`config.mk`:
```
export PLATFORM = ihp-sg13g2
export DESIGN_NAME = attack_wave_sched
export DESIGN_NICKNAME = d
export VERILOG_FILES = /design/src/rtl/attack_wave_sched_pkg.sv /design/src/rtl/frame_divider.sv /design/src/rtl/attack_wave_sched.sv
export SDC_FILE = /design/constraint.sdc
export NUM_CORES = 1
export LEC_CHECK = 0
export BUFFER_PORTS_ARGS = -buffer_cell sg13g2_buf_4
export CAP_MARGIN = 15
export CORE_MARGIN = 22
export CORE_UTILIZATION = 49
export DETAILED_ROUTE_END_ITERATION = 8
export GPL_TIMING_DRIVEN = 0
export PLACE_DENSITY_LB_ADDON = 0.25
export SLEW_MARGIN = 20
export SYNTH_ARGS = -nofsm -noshare
export SYNTH_HDL_FRONTEND = slang
export SYNTH_HIERARCHICAL = 1
export SYNTH_SLANG_ARGS = --single-unit
```
`constraint.sdc`:
```
create_clock -name clk_65M -period 1.65 [get_ports clk_65M]
set_input_delay 0.0825 -clock clk_65M [delete_from_list [all_inputs] [get_ports clk_65M]]
set_output_delay 0.0825 -clock clk_65M [all_outputs]
set_load 0.01 [all_outputs]
```
`src/rtl/attack_wave_sched_pkg.sv`:
```
// Shared definitions for the dodge-game flow controller:
// game states, raster timing constants and default scheduling parameters.
package attack_wave_sched_pkg;

    typedef enum logic [1:0] {
        IDLE,
        ARM,
        PLAY,
        OVER
    } game_state_t;

    // 1024x768 @ 65 MHz raster timing
    localparam int HSP = 136;
    localparam int HBP = 160;
    localparam int HFP = 24;
    localparam int VSP = 6;
    localparam int VBP = 29;
    localparam int VFP = 3;

    localparam int DEF_N_ATK        = 6;
    localparam int DEF_SPAWN_FRAMES = 60;
    localparam int DEF_LEVEL_FRAMES = 600;
    localparam int DEF_MAX_LEVEL    = 7;

endpackage

```
`src/rtl/frame_divider.sv`:
```
// Frame counter with enable and synchronous clear.
// wrap pulses on the enabled cycle where the count returns to zero.
module frame_divider #(
    parameter int W     = 10,
    parameter int LIMIT = 60
) (
    input  logic clk_65M,
    input  logic clear,
    input  logic clr,
    input  logic en,
    output logic wrap
);

    localparam logic [W-1:0] LAST = W'(LIMIT - 1);

    logic [W-1:0] count;

    assign wrap = en && (count == LAST);

    always_ff @(posedge clk_65M or posedge clear) begin
        if (clear) begin
            count <= '0;
        end else if (clr || wrap) begin
            count <= '0;
        end else if (en) begin
            count <= count + 1'b1;
        end
    end

endmodule

```
`src/rtl/attack_wave_sched.sv`:
```
// Game-flow controller: IDLE/ARM/PLAY/OVER sequencing, attacker release
// schedule, game-over aggregation, level and survival score for the HUD.
module attack_wave_sched
    import attack_wave_sched_pkg::*;
#(
    parameter int N_ATK        = DEF_N_ATK,
    parameter int SPAWN_FRAMES = DEF_SPAWN_FRAMES,
    parameter int LEVEL_FRAMES = DEF_LEVEL_FRAMES,
    parameter int MAX_LEVEL    = DEF_MAX_LEVEL,
    parameter int FCNT_W       = 10
) (
    input  logic             clk_65M,
    input  logic             clear,
    input  logic             start_btn,
    input  logic [16:0]      H_count,
    input  logic [16:0]      V_count,
    input  logic [N_ATK-1:0] atk_over,
    output logic             game_stop,
    output logic             game_on,
    output logic [N_ATK-1:0] atk_enable,
    output logic [2:0]       level,
    output logic [15:0]      score,
    output logic             frame_tick
);

    localparam logic [2:0] LVL_MAX = 3'(MAX_LEVEL);

    game_state_t      state_q, state_n;
    logic             start_q, start_ok;
    logic             ft, st, hit, adv, arm_entry;
    logic             spawn_wrap, level_wrap;
    logic [N_ATK-1:0] atk_enable_n;
    logic [2:0]       level_n;
    logic [15:0]      score_n;

    assign ft  = (H_count == '0) && (V_count == '0);
    // start_ok masks the first cycle after clear so a held button is no edge
    assign st  = start_btn & ~start_q & start_ok;
    assign hit = |(atk_over & atk_enable);

    always_comb begin
        state_n   = state_q;
        arm_entry = 1'b0;
        adv       = 1'b0;
        unique case (state_q)
            IDLE: if (st) begin
                state_n   = ARM;
                arm_entry = 1'b1;
            end
            ARM: if (ft) state_n = PLAY;
            PLAY: begin
                if (hit) state_n = OVER;
                else if (ft) adv = 1'b1;
            end
            OVER: if (st) begin
                state_n   = ARM;
                arm_entry = 1'b1;
            end
            default: state_n = IDLE;
        endcase
    end

    always_comb begin
        atk_enable_n = atk_enable;
        level_n      = level;
        score_n      = score;
        if (arm_entry) begin
            atk_enable_n = '0;
            level_n      = '0;
            score_n      = '0;
        end else if (state_q == ARM && ft) begin
            atk_enable_n = N_ATK'(1);
        end else if (adv) begin
            if (score != 16'hFFFF) score_n = score + 16'd1;
            if (spawn_wrap) atk_enable_n = (atk_enable << 1) | N_ATK'(1);
            if (level_wrap && level != LVL_MAX) level_n = level + 3'd1;
        end
    end

    frame_divider #(.W(FCNT_W), .LIMIT(SPAWN_FRAMES)) u_spawn (
        .clk_65M (clk_65M),
        .clear   (clear),
        .clr     (arm_entry),
        .en      (adv),
        .wrap    (spawn_wrap)
    );

    frame_divider #(.W(FCNT_W), .LIMIT(LEVEL_FRAMES)) u_level (
        .clk_65M (clk_65M),
        .clear   (clear),
        .clr     (arm_entry),
        .en      (adv),
        .wrap    (level_wrap)
    );

    always_ff @(posedge clk_65M or posedge clear) begin
        if (clear) begin
            state_q    <= IDLE;
            start_q    <= 1'b0;
            start_ok   <= 1'b0;
            frame_tick <= 1'b0;
            game_stop  <= 1'b1;
            game_on    <= 1'b0;
            atk_enable <= '0;
            level      <= '0;
            score      <= '0;
        end else begin
            state_q    <= state_n;
            start_q    <= start_btn;
            start_ok   <= 1'b1;
            frame_tick <= ft;
            game_stop  <= (state_n == IDLE) || (state_n == ARM);
            game_on    <= (state_n == PLAY);
            atk_enable <= atk_enable_n;
            level      <= level_n;
            score      <= score_n;
        end
    end

endmodule

```
==> summary.txt, run 1 <==
Run status
  – Status: complete, but fails checks
  – Failing checks: setup timing

Global route
  – Metal2 Usage GRT: 0.213
  – Antenna violations before repair: 0
  – First-pass GRT wire length: about 17 mm
  – Gr usage total: 0.0725
  – Vias in the first global route: between 2000 and 3000
  – GR Layer Usage Metal4: 0.00242
  – GRT overflow: 0
  – Metal3 usage in global routing: 0.0909
  – Largest net degree at the start of global routing: 9
  – Busiest grt layer: Metal2

Power and ir drop
  – Worst vdd ir: ~3.3 mV
  – Cell Int Power: approximately 2100 uW
  – PwrDens: about 370 mW/mm^2
  – Clock share of power: 0.204
  – Seq pwr share: 0.717
  – Sw Ratio: 0.160
  – NetSw: roughly 400 uW
  – Combinational Power Share: 0.079
  – Leakage: between 0.2 and 0.25 uW

Finish
  – Commonest non-fill, non-tap cell in the layout: buf_4
  – Non-Filler Instances: roughly 430
  – Fin area: 0.00668 sq mm
  – Share of cells above drive strength 1: 0.273
  – Most frequent cells in the layout: buf_4 (87), dfrbpq_1 (49), buf_1 (46)
  – # diodes: 0
  – Layout Nets: about 470
  – Fillers: 480
  – Area Growth Syn to Fin: 35.0%

Worst setup path
  – CP Launch Type: flop
  – R2R Setup Slk: -0.11 ns
  – R2r worst-path depth: 13
  – Cells along the critical path: inv_1, nand4_1, buf_2, nor3_2, nand2_2, inv_4, buf_16, nand3_1, nor4_2, nand3_1, buf_4, mux2_1, and2_1
  – Most used cell, CP: nand3_1
  – Crit path max-delay family: simple AND/OR/NAND/NOR gates
  – Largest fanout on the critical path: 6
  – Delay of the slowest critical-path stage: about 0.21 ns
  – Worst setup EP type: flop
  – Crit path DAT: ~1.9 ns
  – Worst Path Required: roughly 1.8 ns
  – CP Class: reg2reg
  – Slowest cell on crit path: dfrbpq_1
  – Critical Path Stages: 13
  – Critical path buffers and inverters: 5

Routing
  – Post-DR vias/cell: between 6 and 7
  – WL Metal3: between 3 and 4 mm
  – Antenna-violating nets left: 0
  – First-pass DRT Iterations: 4
  – # DRC: 0
  – Routed Metal2 length: 6.87 mm
  – Iteration-0 DRC Markers: roughly 180
  – Wire length on Metal4: around 320 microns
  – Drt wl/cell: between 20 and 30 microns
  – Number of vias in the routed layout: approximately 2600
  – Total wire length: ~11 mm

Logic synthesis
  – Syn Std Cell Area: between 0.004 and 0.005 sq mm
  – Netlist cell types: 38
  – Synth Net Count: about 330
  – Register area share after synthesis: 0.514
  – Synth Register Bits: 52
  – Post-Syn Instances: 289
  – Mean Syn Cell Area: around 17 sq um
  – Ys flop type: dfrbpq_1
  – Yosys warns: 5

STA
  – Minimum clock period: around 1.8 ns
  – Setup Skew: 0.00980 ns
  – Unrepaired setup endpoints after global routing: true
  – Worst Slack Setup Final: -0.111 ns
  – Worst Max-Slew Pin Slew: 0.253 ns
  – Max Clk Rate: approximately 0.57 GHz
  – Final setup viols: 13
  – Final Max Tran Viols: 0
  – Max-fanout violation count: 0
  – Relative slew slack: 0.899
  – Fin crit share: 1.07
  – Hold WS: 0.0936 ns
  – Final-report hold violation count: 0

Floorplan
  – Starting density of the core: 0.502
  – I/O pins: between 70 and 80
  – Row count: 26
  – Core area: between 0.009 and 0.01 sq mm
  – Tapcells: 0
  – Chip Height: between 100 and 150 microns
  – Chip Width: approximately 140 microns
  – Total die area: around 0.021 sq mm

Clock network
  – CTS tree: built
  – CTS root buffer: buf_4
  – CTS Buf Count: 9
  – Clk sinks: 52
  – Htree depth: 3
  – Clk Latency, worst-skew pair: around 0.24 ns
  – CTS max path bufs: 2
  – CTS clk-pin slew, worst paths: 0.05 ns

Placement
  – Post-DP HPWL: between 8 and 9 mm
  – Placed insts: approximately 370
  – Buffers on Ports: 70
  – Placer congestion estimate: a little under 0.5
  – Dpl cell area: 0.00610 sq mm

Job
  – Max-Cap Viols: 0

Hold path
  – Worst min-delay path category: in2async
==> cell usage after synthesis (all sizes together) (2+ instances only) <==
| cell | count | area (sq um) |
|---|---|---|
| a22oi | 2 | 21.7 |
| or3 | 5 | 65.3 |
| mux2 | 7 | 127 |
| dfrbpq | 52 | 2550 |
| inv | 19 | 105 |
| xnor2 | 15 | 218 |
| or2 | 3 | 30.8 |
| and2 | 6 | 54.4 |
| nor2b | 5 | 45.4 |
| nor2 | 35 | 258 |
| nor4 | 12 | 163 |
| nand3 | 16 | 145 |
| nand3b | 2 | 25.4 |
| and4 | 5 | 74.4 |
| o21ai | 14 | 127 |
| or4 | 2 | 29.0 |
| a21oi | 15 | 136 |
| and3 | 2 | 25.4 |
| nor3 | 15 | 151 |
| nand2b | 2 | 18.1 |
| a21o | 3 | 38.1 |
| nand2 | 19 | 142 |
| xor2 | 7 | 102 |
| buf | 7 | 92.5 |
| a221oi | 2 | 29.0 |
| nand4 | 16 | 174 |
==> cells by family after synthesis <==
logic type / synth area share
AO/OA/AOI/OAI: 0.0711
buffers and inverters: 0.0399
multiplexers: 0.0257
flip-flops: 0.514
AND/OR/NAND/NOR: 0.283
other: 0.00147
XOR/XNOR: 0.0645
==> registers in the layout, indices dropped and copies added (netlist names) <==
| signal | cells |
|---|---|
| u_level/count | 10 |
| frame_tick | 1 |
| game_stop | 1 |
| atk_enable | 6 |
| score | 16 |
| game_on | 1 |
| state_q | 2 |
| start_ok | 1 |
| level | 3 |
| u_spawn/count | 10 |
| start_q | 1 |
==> cell type report <==
type / count / area [sq um] / area share
multi-input combinational: 210 / 2230 / 0.334
tie: 1 / 7.26 / 0.00109
timing repair buffer: 125 / 1530 / 0.229
buffer: 6 / 74.4 / 0.0111
clock buffer: 12 / 152 / 0.0228
inverter: 19 / 109 / 0.0163
clock inverter: 4 / 21.8 / 0.00326
sequential: 52 / 2550 / 0.382
==> through the flow <==
step	setup TNS (ns)	total power (uW)	setup slack [ns]	utilization
global placement	-6.33	1990	-0.511	0.609
CTS	-0.504	2500	-0.0837	0.661
detailed placement	-11.07	2000	-0.685	0.619
finish	-0.904	2490	-0.111	0.678
floorplan	-0.420	1870	-0.0780	-
global route	-3.14	2560	-0.248	0.678
==> power by group through the flow <==
stage | clock [uW] | sequential [uW] | combinational [uW]
final | 508 | 1790 | 198
after global routing | 557 | 1790 | 218
after detailed placement | 0 | 1810 | 191
after global placement | 0 | 1810 | 180
after floorplan | 0 | 1810 | 66.0
after CTS | 518 | 1790 | 195
==> path summary, 6_finish.rpt <==
kind	start	to
max	state_q[0]	atk_enable[4]
min	clear	u_spawn/count[4]
max reg2reg	state_q[0]	atk_enable[4]
min reg2reg	u_spawn/count[5]	u_spawn/count[5]
max in group asynchronous	clear	score[15]
min in group clk_65M	H_count[10]	frame_tick
==> per-layer routing <==
metal | vias up | part of all wire
Metal5 | - | 0
Metal4 | 0 | 0.029
Metal3 | 57 | 0.35
Metal2 | 1195 | 0.62
Metal1 | 1337 | -
==> timing repair <==
action	in CTS	in global routing
setup endpoints to repair	30	33
resized for setup	10	17
hold buffers	1	0
setup buffers	30	17
pin swaps	8	18
endpoints found under the hold margin	1	0
No activity file was read; power rests on OpenSTA's default activity.
==> run 2: changes to the inputs <==
Settings changed: CORE_UTILIZATION 49 to 58.
Clock period 1.65 ns to 2.2 ns, I/O delays scaled along.
==> summary.txt, run 2 (synthesized netlist as in run 1, its figures left out) <==
Run status
  – Status: finished clean (was complete, but fails checks)

Floorplan
  – I/O pins: 71 (unchanged)
  – Chip Width: 136 microns (was 145 microns)
  – Total die area: 0.0186 sq mm (was 0.0209 sq mm)
  – Row count: 24 (was 26)
  – Tapcells: 0 (unchanged)
  – Core area: 0.00836 sq mm (was 0.00986 sq mm)
  – Starting density of the core: 0.592 (was 0.502)
  – Chip Height: 136 microns (was 145 microns)

Finish
  – Share of cells above drive strength 1: 0.257 (was 0.273)
  – Area occupied by multi-input gates: 0.00220 sq mm (was 0.00223 sq mm)
  – Non-Filler Instances: 393 (was 429)
  – Largest Register: score (unchanged)
  – Largest registers: score x16, u_level/count x10, u_spawn/count x10 (unchanged)
  – Fin area: 0.00629 sq mm (was 0.00668 sq mm)
  – Fillers: 367 (was 480)
  – Commonest non-fill, non-tap cell in the layout: buf_4 (unchanged)
  – Reg area: 0.00255 sq mm (about the same)
  – # diodes: 0 (unchanged)
  – Most frequent cells in the layout: buf_4 (82), dfrbpq_1 (52), nor2_1 (33) (was buf_4 (87), dfrbpq_1 (49), buf_1 (46))
  – Area Growth Syn to Fin: 27.0% (was 35.0%)
  – Max reg flops: 16 (unchanged)
  – Layout Utilization: 0.752 (was 0.678)
  – Layout Nets: 434 (was 467)

Worst setup path
  – Crit path max-delay family: buffers and inverters (was simple AND/OR/NAND/NOR gates)
  – Cells along the critical path: dlygate4sd3_1, buf_4, nand3b_1, nor2_2, buf_4, buf_1, buf_4, buf_1, buf_2, buf_1, buf_1, nor3_1 (was inv_1, nand4_1, buf_2, nor3_2, nand2_2, inv_4, buf_16, nand3_1, nor4_2, nand3_1, buf_4, mux2_1, and2_1)
  – R2r worst-path depth: 12 (was 13)
  – Worst r2r src: atk_enable[2] (was state_q[0])
  – Worst setup path startpoint: start_btn (was state_q[0])
  – Worst Path Required: 2.31 ns (was 1.77 ns)
  – Largest fanout on the critical path: 8 (was 6)
  – CP Launch Type: input port (was flop)
  – CP Class: in2reg (was reg2reg)
  – Most used cell, CP: buf_1 (was nand3_1)
  – Worst setup EP type: flop (unchanged)
  – Critical path buffers and inverters: 9 (was 5)
  – R2R Setup Slk: 0.23 ns (was -0.11 ns)
  – Slowest cell on crit path: dlygate4sd3_1 (was dfrbpq_1)
  – Crit path DAT: 2.12 ns (was 1.88 ns)
  – R2R Path End: level[1] (was atk_enable[4])
  – Delay of the slowest critical-path stage: 0.35 ns (was 0.21 ns)

Job
  – Max-Cap Viols: 0 (unchanged)

Global route
  – GR Layer Usage Metal4: 0 (was 0.00242)
  – Busiest grt layer: Metal2 (unchanged)
  – Metal3 usage in global routing: 0.0943 (was 0.0909)
  – Gr usage total: 0.0781 (was 0.0725)
  – Antenna violations before repair: 0 (unchanged)
  – Largest net degree at the start of global routing: 9 (unchanged)
  – Metal2 Usage GRT: 0.237 (was 0.213)
  – GRT overflow: 0 (unchanged)
  – First-pass GRT wire length: 15.8 mm (was 17.2 mm)
  – Vias in the first global route: 2338 (was 2569)

Clock network
  – Clk sinks: 52 (unchanged)
  – Htree depth: 3 (unchanged)
  – CTS max path bufs: 2 (unchanged)
  – CTS Buf Count: 9 (unchanged)
  – CTS root buffer: buf_4 (unchanged)
  – CTS tree: built (unchanged)
  – Clk Latency, worst-skew pair: 0.23 ns (was 0.24 ns)
  – CTS clk-pin slew, worst paths: 0.05 ns (about the same)

Routing
  – First-pass DRT Iterations: 4 (unchanged)
  – Total wire length: 10.1 mm (was 11.1 mm)
  – Number of vias in the routed layout: 2362 (was 2589)
  – # DRC: 0 (unchanged)
  – Antenna-violating nets left: 0 (unchanged)
  – Drt wl/cell: 25.8 microns (about the same)
  – Iteration-0 DRC Markers: 149 (was 183)
  – Post-DR vias/cell: 6.01 (was 6.03)

Hold path
  – Worst min-delay path category: in2async (unchanged)

Power and ir drop
  – Sw Ratio: 0.156 (was 0.160)
  – Clock share of power: 0.193 (was 0.204)
  – Worst vdd ir: 2.27 mV (was 3.28 mV)
  – Leakage: 0.171 uW (was 0.243 uW)
  – NetSw: 287 uW (was 398 uW)
  – Combinational Power Share: 0.078 (was 0.079)
  – Cell Int Power: 1550 uW (was 2100 uW)
  – PwrDens: 293 mW/mm^2 (was 373 mW/mm^2)
  – Seq pwr share: 0.729 (was 0.717)
  – Total power: 1840 uW (was 2490 uW)

STA
  – Max Clk Rate: between 0.4 and 0.5 GHz
  – Relative slew slack: 0.901 (was 0.899)
  – Setup Skew: 0.00790 ns (was 0.00980 ns)
  – Final Max Tran Viols: 0 (unchanged)
  – Final setup viols: 0 (was 13)
  – Worst Max-Slew Pin Slew: 0.249 ns (was 0.253 ns)
  – Hold WS: 0.126 ns (was 0.0936 ns)
  – Fin crit share: 0.913
  – Final-report hold violation count: 0 (unchanged)
  – Unrepaired setup endpoints after global routing: false (was true)
  – Max-fanout violation count: 0 (unchanged)
  – Minimum clock period: 2.01 ns

Placement
  – Dpl cell area: 0.00607 sq mm (was 0.00610 sq mm)
  – Post-DP HPWL: 8.09 mm (was 8.22 mm)
  – Buffers on Ports: 70 (unchanged)
  – Placer congestion estimate: 0.497 (was 0.496)
  – Placed insts: 373 (unchanged)
==> run 2: what timing repair did <==
item                       CTS  global route
resized for setup            0             3
hold buffers                 1             0
hold endpoints to repair     1             0
setup buffers                1             5
setup endpoints to repair    6            17
pin swaps                    1             2
==> run 2: stage by stage <==
step / worst slack [ns] / setup TNS, ns
after global routing: 0.0375 / 0
after CTS: 0.00856 / 0
after floorplan: 0.348 / 0
final: 0.192 / 0
after detailed placement: -0.135 / -0.726
after global placement: -0.0101 / -0.0101
==> run 2: worst max path at each step <==
stage                             endpoint  slack (ns)  cells past startpoint
final                     u_level/count[3]        0.19                     12
after global routing         atk_enable[3]        0.04                     13
after CTS                         level[1]       0.009                     11
after detailed placement     atk_enable[1]       -0.13                     14
after global placement            level[1]       -0.01                     12
after floorplan                   level[1]        0.35                     11
==> run 2: cell type report <==
type                            count  share of cell area
Clock inverter                      4             0.00346
Clock buffer                        9              0.0208
Inverter                           19              0.0167
Tie cell                            1             0.00115
Multi-Input combinational cell    210               0.350
Buffer                              7              0.0147
Sequential cell                    52               0.405
Timing Repair Buffer               91               0.188
==> run 2: power by group through the flow <==
stage	logic (uW)	registers (uW)	clock network (uW)
2_1_floorplan	49.5	1360	0
3_3_place_gp	133	1360	0
3_5_place_dp	144	1360	0
4_1_cts	145	1340	368
5_1_grt	156	1340	400
6_report	144	1340	356
==> run 2: per-layer routing <==
metal | vias up | wire length [microns]
Metal1 | 1262 | -
Metal2 | 1047 | 6330
Metal3 | 50 | 3570
Metal4 | 3 | 218
Metal5 | - | 27
==> run 3: changes to the inputs <==
--- a/config.mk
+++ b/config.mk
@@ -10,3 +10,3 @@
 export CORE_MARGIN = 22
-export CORE_UTILIZATION = 58
+export CORE_UTILIZATION = 49
 export DETAILED_ROUTE_END_ITERATION = 8
==> constraint.sdc (replaced) <==
create_clock -name clk_65M -period 1.7 [get_ports clk_65M]
set_input_delay 0.17 -clock clk_65M [delete_from_list [all_inputs] [get_ports clk_65M]]
set_output_delay 0.17 -clock clk_65M [all_outputs]
set_load 0.01 [all_outputs]
==> summary.txt, run 3 (synthesized netlist as in run 1, its figures left out) <==
Worst setup path
  – CP Class: reg2reg (was in2reg)
  – Worst setup path startpoint: atk_enable[0] (was start_btn)
  – R2R Path End: atk_enable[1] (was level[1])
  – Worst r2r src: atk_enable[0] (was atk_enable[2])
  – Slowest cell on crit path: nor4_2 (was dlygate4sd3_1)
  – Crit path DAT: 1.94 ns (was 2.12 ns)
  – Worst Path Required: 1.81 ns (was 2.31 ns)
  – CP Launch Type: flop (was input port)
  – Delay of the slowest critical-path stage: 0.24 ns (was 0.35 ns)
  – Critical Path Sink: atk_enable[1] (was u_level/count[3])
  – Critical Path Stages: 13 (was 12)
  – Largest fanout on the critical path: 6 (was 8)
  – Critical path buffers and inverters: 4 (was 9)
  – Crit path max-delay family: simple AND/OR/NAND/NOR gates (was buffers and inverters)
  – R2r worst-path depth: 13 (was 12)
  – Worst setup EP type: flop (unchanged)
  – Cells along the critical path: a22oi_1, nand4_1, buf_2, nor3_2, nand2_2, inv_4, buf_16, nand3_1, nor4_2, nand3_1, buf_2, mux2_1, and2_1 (was dlygate4sd3_1, buf_4, nand3b_1, nor2_2, buf_4, buf_1, buf_4, buf_1, buf_2, buf_1, buf_1, nor3_1)
  – R2R Setup Slk: -0.13 ns (was 0.23 ns)

Floorplan
  – Total die area: 0.0209 sq mm (was 0.0186 sq mm)
  – Row count: 26 (was 24)
  – Chip Width: 145 microns (was 136 microns)
  – Core area: 0.00986 sq mm (was 0.00836 sq mm)
  – Starting density of the core: 0.502 (was 0.592)
  – Tapcells: 0 (unchanged)
  – I/O pins: 71 (unchanged)
  – Chip Height: 145 microns (was 136 microns)

Finish
  – Largest registers: score x16, u_level/count x10, u_spawn/count x10 (unchanged)
  – Area Growth Syn to Fin: 32.9% (was 27.0%)
  – Share of cells above drive strength 1: 0.265 (was 0.257)
  – Layout Utilization: 0.667 (was 0.752)
  – Largest Register: score (unchanged)
  – Max reg flops: 16 (unchanged)
  – Layout Nets: 463 (was 434)
  – Fin area: 0.00658 sq mm (was 0.00629 sq mm)
  – Commonest non-fill, non-tap cell in the layout: buf_4 (unchanged)
  – # diodes: 0 (unchanged)
  – Fillers: 495 (was 367)
  – Most frequent cells in the layout: buf_4 (82), dfrbpq_1 (50), buf_1 (44) (was buf_4 (82), dfrbpq_1 (52), nor2_1 (33))

Clock network
  – CTS max path bufs: 2 (unchanged)
  – CTS root buffer: buf_4 (unchanged)
  – CTS Buf Count: 9 (unchanged)
  – Htree depth: 3 (unchanged)
  – Clk sinks: 52 (unchanged)
  – CTS clk-pin slew, worst paths: 0.05 ns (about the same)
  – Clk Latency, worst-skew pair: 0.23 ns (about the same)
  – CTS tree: built (unchanged)

Placement
  – Dpl cell area: 0.00615 sq mm (was 0.00607 sq mm)
  – Placer congestion estimate: 0.499 (was 0.497)
  – Post-DP HPWL: 8.14 mm (was 8.09 mm)
  – Dpl ws: -0.720 ns (was -0.135 ns)
  – Buffers on Ports: 70 (unchanged)

STA
  – Fin crit share: 1.08
  – Final-report hold violation count: 0 (unchanged)
  – Relative slew slack: 0.897 (was 0.901)
  – Final Max Tran Viols: 0 (unchanged)
  – Setup Skew: 0.00736 ns (was 0.00790 ns)
  – Max-fanout violation count: 0 (unchanged)
  – Worst Max-Slew Pin Slew: 0.258 ns (was 0.249 ns)
  – Minimum clock period: between 1.5 and 2 ns
  – Max Clk Rate: around 0.55 GHz
  – Unrepaired setup endpoints after global routing: true (was false)
  – Worst Slack Setup Final: -0.133 ns (was 0.192 ns)
  – Final setup viols: 12 (was 0)

Power and ir drop
  – Worst vdd ir: 3.58 mV (was 2.27 mV)
  – Leakage: 0.246 uW (was 0.171 uW)
  – Sw Ratio: 0.156 (about the same)
  – Seq pwr share: 0.726 (was 0.729)
  – Cell Int Power: 2010 uW (was 1550 uW)
  – Clock share of power: 0.193 (about the same)
  – PwrDens: 363 mW/mm^2 (was 293 mW/mm^2)
  – NetSw: 372 uW (was 287 uW)
  – Total power: 2390 uW (was 1840 uW)
  – Combinational Power Share: 0.081 (was 0.078)

Routing
  – Antenna-violating nets left: 0 (unchanged)
  – Number of vias in the routed layout: 2564 (was 2362)
  – Wire length on Metal4: 374 microns (was 218 microns)
  – Drt wl/cell: 25.5 microns (was 25.8 microns)
  – Post-DR vias/cell: 6.08 (was 6.01)
  – Total wire length: 10.8 mm (was 10.1 mm)
  – # DRC: 0 (unchanged)
  – First-pass DRT Iterations: 4 (unchanged)
  – Routed Metal2 length: 6.37 mm (was 6.33 mm)
  – Iteration-0 DRC Markers: 160 (was 149)
  – WL Metal3: 4.01 mm (was 3.57 mm)

Run status
  – Failing checks: setup timing
  – Status: complete, but fails checks (was finished clean)

Global route
  – GRT overflow: 0 (unchanged)
  – Gr usage total: 0.0713 (was 0.0781)
  – Vias in the first global route: 2534 (was 2338)
  – Largest net degree at the start of global routing: 9 (unchanged)
  – Antenna violations before repair: 0 (unchanged)
  – First-pass GRT wire length: 16.9 mm (was 15.8 mm)

Hold path
  – Worst min-delay path category: in2async (unchanged)

Job
  – Max-Cap Viols: 0 (unchanged)
## run 3: cell types whose count changed in the layout (fill, tap and decap cells not counted), sizes merged
cell / before / now
buf: 106 / 135
## run 3: metal layers
layer / track usage / share of wire / up-vias
Metal1: - / - / 1328
Metal2: 0.201 / 0.59 / 1165
Metal3: 0.0963 / 0.37 / 69
Metal4: 0.00132 / 0.035 / 2
Metal5: 0 / 0.00074 / -
## run 3: area by class of cell
type / instances / area [sq um] / share of cell area
multi-input cells: 210 / 2250 / 0.341
plain buffers: 6 / 68.9 / 0.0105
inverters: 19 / 109 / 0.0165
clock buffers: 9 / 131 / 0.0199
repair buffers: 121 / 1440 / 0.220
flip-flops and latches: 52 / 2550 / 0.388
tie cells: 1 / 7.26 / 0.00110
clock inverters: 4 / 21.8 / 0.00331
## run 3: worst min-delay path by stage
stage | start | endpoint | slack, ns | cells after the start
2_1_floorplan | start_btn | start_q | 0.20 | 0
3_3_place_gp | start_btn | start_q | 0.27 | 1
3_5_place_dp | start_btn | start_q | 0.27 | 1
4_1_cts | start_btn | start_q | 0.02 | 1
5_1_grt | clear | u_spawn/count[4] | 0.18 | 2
6_report | clear | u_spawn/count[4] | 0.19 | 2
## run 3: stage by stage
stage                     cells  TNS (ns)  hold slack (ns)
after floorplan             289    -0.426            0.202
after global placement      359     -6.08            0.265
after detailed placement    375    -10.96            0.267
after CTS                   421    -0.515           0.0205
after global routing        422     -3.01            0.178
final                       422    -0.827            0.190
## run 3: power groups by stage
| stage | logic, uW | clock network (uW) | registers, uW |
|---|---|---|---|
| CTS | 191 | 479 | 1730 |
| global placement | 176 | 0 | 1760 |
| detailed placement | 187 | 0 | 1760 |
| floorplan | 64.5 | 0 | 1750 |
| finish | 192 | 460 | 1730 |
| global route | 211 | 521 | 1730 |
## run 3: timing repair
action                                  CTS  global route
hold endpoints to repair                  0             1
pin swaps                                11            15
setup buffers                            36            13
hold buffers                              0             1
resized for setup                        11             4
endpoints found under the setup margin   27            27
## run 3: worst register-to-register path, delay by kind of cell, from the launching register on
family	cells	stage delay, ns
AND/OR/NAND/NOR	7	0.89
buffers and inverters	4	0.37
flip-flops	1	0.20
multiplexers	1	0.14
AO/OA/AOI/OAI	1	0.11
